--- src/rtl/edge_pkg.sv ---
// Shared types and constants for the Sobel edge pipeline.
// Window indexing: element k = 3*row + col, row 0 / col 0 oldest.
package edge_pkg;

    localparam int PIX_W  = 8;

    localparam int WIN_TL = 0;
    localparam int WIN_C  = 4;
    localparam int WIN_BR = 8;

    typedef logic [PIX_W-1:0] pix_t;

endpackage

--- src/rtl/line_buffer.sv ---
// One image row of pixel storage, single port at a common address.
// Read is combinational and returns the value from before this cycle's write.
module line_buffer #(
    parameter  int DEPTH = 256,
    parameter  int WIDTH = 8,
    localparam int AW    = (DEPTH > 1) ? $clog2(DEPTH) : 1
) (
    input  logic             clk,
    input  logic             we,
    input  logic [AW-1:0]    addr,
    input  logic [WIDTH-1:0] wdata,
    output logic [WIDTH-1:0] rdata
);

    logic [WIDTH-1:0] mem_q [DEPTH];

    assign rdata = mem_q[addr];

    always_ff @(posedge clk) begin
        if (we) begin
            mem_q[addr] <= wdata;
        end
    end

endmodule

--- src/rtl/sobel_window_gen.sv ---
// 3x3 neighbourhood generator for the Sobel operator, one window per interior pixel.
// Define WIN_COORD_EN to add the registered centre coordinates out_x/out_y.
module sobel_window_gen #(
    parameter  int IMG_W = 256,
    parameter  int IMG_H = 256,
    parameter  int PIX_W = edge_pkg::PIX_W,
    localparam int CW    = $clog2(IMG_W),
    localparam int RW    = $clog2(IMG_H)
) (
    input  logic               clk,
    input  logic               rst_n,
    input  logic               in_valid,
    output logic               in_ready,
    input  logic [PIX_W-1:0]   in_pixel,
    input  logic               in_sof,
    output logic               out_valid,
    input  logic               out_ready,
    output logic [9*PIX_W-1:0] out_win,
    output logic               out_eof
`ifdef WIN_COORD_EN
    ,
    output logic [CW-1:0]      out_x,
    output logic [RW-1:0]      out_y
`endif
);

    import edge_pkg::*;

    logic               accept;
    logic               emit;
    logic [CW-1:0]      col_q, col_d, ecol;
    logic [RW-1:0]      row_q, row_d, erow;
    logic [PIX_W-1:0]   lb0_rd, lb1_rd;
    logic [3*PIX_W-1:0] newcol;
    logic [9*PIX_W-1:0] win_q, win_d;
    logic               out_valid_q, out_valid_d;
    logic [9*PIX_W-1:0] out_win_q;
    logic               out_eof_q;

    assign in_ready  = !out_valid_q || out_ready;
    assign accept    = in_valid && in_ready;
    assign out_valid = out_valid_q;
    assign out_win   = out_win_q;
    assign out_eof   = out_eof_q;

    // Start of frame overrides whatever position the counters hold.
    assign ecol = in_sof ? '0 : col_q;
    assign erow = in_sof ? '0 : row_q;
    assign emit = accept && (ecol >= CW'(2)) && (erow >= RW'(2));

    assign newcol = {in_pixel, lb1_rd, lb0_rd};

    always_comb begin
        col_d = col_q;
        row_d = row_q;
        if (accept) begin
            if (ecol == CW'(IMG_W-1)) begin
                col_d = '0;
                row_d = (erow == RW'(IMG_H-1)) ? '0 : erow + 1'b1;
            end else begin
                col_d = ecol + 1'b1;
                row_d = erow;
            end
        end
    end

    always_comb begin
        win_d = win_q;
        if (accept) begin
            for (int r = 0; r < 3; r++) begin
                win_d[PIX_W*(3*r)   +: PIX_W] = win_q[PIX_W*(3*r+1) +: PIX_W];
                win_d[PIX_W*(3*r+1) +: PIX_W] = win_q[PIX_W*(3*r+2) +: PIX_W];
                win_d[PIX_W*(3*r+2) +: PIX_W] = newcol[PIX_W*r +: PIX_W];
            end
        end
    end

    always_comb begin
        out_valid_d = out_valid_q;
        if (emit) begin
            out_valid_d = 1'b1;
        end else if (out_ready) begin
            out_valid_d = 1'b0;
        end
    end

    line_buffer #(.DEPTH(IMG_W), .WIDTH(PIX_W)) u_lb1 (
        .clk   (clk),
        .we    (accept),
        .addr  (ecol),
        .wdata (in_pixel),
        .rdata (lb1_rd)
    );

    line_buffer #(.DEPTH(IMG_W), .WIDTH(PIX_W)) u_lb0 (
        .clk   (clk),
        .we    (accept),
        .addr  (ecol),
        .wdata (lb1_rd),
        .rdata (lb0_rd)
    );

    always_ff @(posedge clk or negedge rst_n) begin
        if (!rst_n) begin
            col_q       <= '0;
            row_q       <= '0;
            win_q       <= '0;
            out_valid_q <= 1'b0;
            out_win_q   <= '0;
            out_eof_q   <= 1'b0;
        end else begin
            col_q       <= col_d;
            row_q       <= row_d;
            win_q       <= win_d;
            out_valid_q <= out_valid_d;
            if (emit) begin
                out_win_q <= win_d;
                out_eof_q <= (ecol == CW'(IMG_W-1)) && (erow == RW'(IMG_H-1));
            end
        end
    end

`ifdef WIN_COORD_EN
    logic [CW-1:0] x_q;
    logic [RW-1:0] y_q;

    assign out_x = x_q;
    assign out_y = y_q;

    always_ff @(posedge clk or negedge rst_n) begin
        if (!rst_n) begin
            x_q <= '0;
            y_q <= '0;
        end else if (emit) begin
            x_q <= ecol - 1'b1;
            y_q <= erow - 1'b1;
        end
    end
`endif

endmodule

--- config.mk ---
export PLATFORM = ihp-sg13g2
export DESIGN_NAME = sobel_window_gen
export DESIGN_NICKNAME = d
export VERILOG_FILES = /design/src/rtl/edge_pkg.sv /design/src/rtl/line_buffer.sv /design/src/rtl/sobel_window_gen.sv
export SDC_FILE = /design/constraint.sdc
export NUM_CORES = 2
export LEC_CHECK = 0
export BUFFER_PORTS_ARGS = -buffer_cell sg13g2_buf_2
export CAP_MARGIN = 25
export CORE_UTILIZATION = 36
export DETAILED_ROUTE_END_ITERATION = 7
export HOLD_SLACK_MARGIN = 0.05
export PLACE_DENSITY_LB_ADDON = 0.1
export SYNTH_ARGS = -nofsm -noshare
export SYNTH_HDL_FRONTEND = slang
export SYNTH_HIERARCHICAL = 1
export SYNTH_SLANG_ARGS = --single-unit
--- constraint.sdc ---
create_clock -name clk -period 3.23 [get_ports clk]
set_input_delay 0.1615 -clock clk [delete_from_list [all_inputs] [get_ports clk]]
set_output_delay 0.1615 -clock clk [all_outputs]
set_load 0.01 [all_outputs]
==> results.ini <==
[status]
status = finished with violations
violations = fanout limit

[global_route]
grt_max_degree = 17
grt_pass1_wl_mm = 1160
grt_use_metal3_pct = 17.8
globalRoute.busiestLayer = Metal2
grt_util_metal4_pct = 0.111
grt_util_metal2_pct = 21.6
overflow = 0
track_usage_pct = 9.82
antenna_found_initial = 31
grt_pass1_vias = 124000

[sta]
hold_viol_final = 0
drv_fanout = 5
period_minus_slack_ns = 3.14
setup_viol = 0
max_slew_margin_pct = 74.4
slew_viol_final = 0
skew_ns = 0.0488
rsz0062_at_grt = yes
timing.fmax_mhz = 318
fin_crit_sh_pct = 97.3
tightest_slew_ns = 0.641

[worst_setup_path]
required_ns = 3.70
critPathArrivalTime_ns = 3.62
path_max_fanout = 8
path_cells = buf_8 > nor2b_2 > buf_8 > buf_16 > buf_8 > buf_16 > buf_16 > mux4_1 > mux4_1 > buf_8 > a22oi_1 > nand4_1 > or2_1 > buf_8 > buf_16 > buf_16 > buf_1 > buf_2 > mux2_1
cpPeakStageDelay_ns = 0.48
r2r_slack_ns = 0.09
end_kind = flop
critPathLaunchType = flop
reg2reg_to = u_lb0/mem_q[165][1]$_DFFE_PP_
worstSetupPathType = reg2reg
reg2reg_from = col_q[0]$_DFFE_PN0P_
slowest_stage = a22oi_1
rr_worst_depth = 19

[die]
die_area_um2 = 1090000
start_util_pct = 36.1
io_pins = 88
coreArea_um2 = 1010000
die_y_mm = 1.04
placementRows = 266
die_w_mm = 1.04
nWellTaps = 0

[clocking]
max-clock-path-buffers = 5
cts_sinks = 4234
cts-root-buf = buf_16
cts_tree = done
cts_buffers = 727
clkTransAtPathRegs_ns = 0.02
clkLatencyLatePin_ns = 0.60
htreeDepth = 7

[worst_hold_path]
hp-class = reg2reg
worstHoldEndpoint = out_win[55]$_DFFE_PN0P_
hold_path_startpoint = win_q[63]$_DFF_PN0_
hold_depth = 1

[flow_run]
maxCapViolations = 0

[final_layout]
final_area_um2 = 446000
layout_commonest_cell = mux2_1
layout_common_cells = mux2_1, dfrbpq_1, tiehi
area_growth_pct = 22.2
final_cells = 18500
fin_nets = 18500
num-fill-cells = 55900
drive_gt1_share_pct = 15.2
utilization_pct = 44.1

[synthesis]
seq_area_frac_synth_pct = 56.8
synth_seq_cells = 4234
synth_xor_area_share_pct = 0
synthCells = 12300
yosysWarnings = 5
post_synth_and_or_nand_nor_area_fraction_pct = 2.19
synth_comb_area_leader = multiplexers
synth.distinct_cells = 37
syn-cell-area_um2 = 365000
synth_ff_type = dfrbpq_1
synth.avg_cell_area_um2 = 29.6
muxShareOfSynthArea_pct = 34.2
synth_compound_area_share_pct = 0.546

[routing]
drt_pass1_iterations = 5
wl_metal4_mm = 8.15
avgViaCountPerCell = 6.02
wl_metal2_mm = 424
drtIter0Drc = 4683
drc = 0
vias = 111000
wirelength_mm = 845
wl_metal3_mm = 413
ant_nets = 0
wire_per_inst_um = 45.8

[placed_design]
placed_cell_area_um2 = 408000
io_buffers = 87
gp_congestion = 0.457
dp_cells = 17600
post-dp-hpwl_mm = 641

[pwr]
p_per_area_nw_per_um2 = 335
ir_worst_vdd_v = 0.0105
leakage_nw = 38800

==> worst max-delay path by stage <==
stage / from / endpoint / slack (ns)
after floorplan: in_sof / u_lb0/mem_q[118][4]$_DFFE_PP_ / 0.66
after global placement: in_sof / u_lb0/mem_q[175][5]$_DFFE_PP_ / -0.55
after detailed placement: in_sof / out_win[19]$_DFFE_PN0P_ / -0.85
after CTS: col_q[0]$_DFFE_PN0P_ / u_lb0/mem_q[152][5]$_DFFE_PP_ / -0.1
after global routing: col_q[0]$_DFFE_PN0P_ / u_lb0/mem_q[152][5]$_DFFE_PP_ / -0.21
final: col_q[0]$_DFFE_PN0P_ / u_lb0/mem_q[165][1]$_DFFE_PP_ / 0.09
==> per-stage QoR <==
step                      total power [mW]  setup TNS (ns)  setup WS [ns]  hold slack [ns]
after global routing                   154         -139.15         -0.214           0.0636
after CTS                              149          -15.33        -0.0999           0.0693
final                                  150               0         0.0875            0.312
after detailed placement              97.3         -566.61         -0.855            0.303
after floorplan                       86.6               0          0.656            0.259
after global placement                97.4         -540.95         -0.550            0.301
==> cell families (layout without fill, tap and decap cells) <==
logic type             count (synthesis)  after routing
AOI/OAI and AO/OA                    188            188
buffers and inverters               1542           3556
DFF                                 4234           4234
muxes                               5517           5517
other                                  2           4102
and+or+nand+nor                      866            866
==> worst max-delay path, delay by kind of cell, from the launching register on <==
kind / cells / cell delay, ns
muxes: 3 / 0.60
DFF: 1 / 0.19
AOI/OAI and AO/OA: 1 / 0.48
buffers and inverters: 12 / 1.19
and+or+nand+nor: 3 / 0.51
==> what timing repair did <==
item / CTS / global route
resized for setup: 159 / 213
setup buffers: 29 / 60
setup endpoints to repair: 1933 / 1947
cloned: 0 / 0
hold buffers: 16 / 0
hold endpoints to repair: 455 / 0
pin swaps: 23 / 29
==> cells in the mapped netlist (3+ instances only) <==
master	instances	area, um^2
mux2_1	4279	77600
dfrbpq_1	4234	207000
mux4_1	1238	47200
buf_4	549	7970
buf_1	490	3560
buf_8	285	6720
nor2_1	240	1740
nor2_2	194	2110
nand2_1	132	958
a22oi_1	126	1370
buf_2	121	1100
nand2_2	83	904
buf_16	73	3310
and2_1	42	381
nand4_1	37	403
o21ai_1	28	254
nand3_1	27	245
nor2b_1	22	200
a21oi_1	21	191
nor4_1	19	207
nand2b_1	14	127
or2_1	11	99.8
and4_1	10	145
inv_1	10	54.4
inv_2	10	72.6
nor3_1	10	90.7
a221oi_1	9	131
and3_1	8	102
or4_1	5	72.6
a21o_1	4	50.8
inv_4	4	43.5
nor2b_2	3	38.1
nor3_2	3	49.0
nor4_2	3	65.3
==> metal layers <==
| layer | part of all wire (%) | vias to the layer above |
|---|---|---|
| Metal2 | 50 | 52000 |
| Metal4 | 0.96 | 28 |
| Metal3 | 49 | 784 |
| Metal5 | 0.040 | - |
| Metal1 | - | 58400 |
==> power breakdown <==
part,switching (mW),internal [mW],total (mW)
Combinational,10.9,13.5,24.3
Clock,17.1,33.6,50.7
Sequential,0.886,73.8,74.7
==> final cells by class <==
cell class                 instances  area, um^2  area share (%)
sequential                      4234      207000            46.5
multi-input combinational       6571      135000            30.2
timing repair buffer            2786       40200            9.02
clock buffer                     746       33800            7.58
tie                             4096       29700            6.66
inverter                          24         171          0.0382
antenna                            6        32.7         0.00732
==> registers in the layout, indices dropped and copies added (netlist names) <==
name	flops
u_lb0/mem_q	2048
u_lb1/mem_q	2048
out_win	72
win_q	48
col_q	8
row_q	8
out_eof	1
out_valid	1
Note: power is estimated with default switching activity, not from simulation.
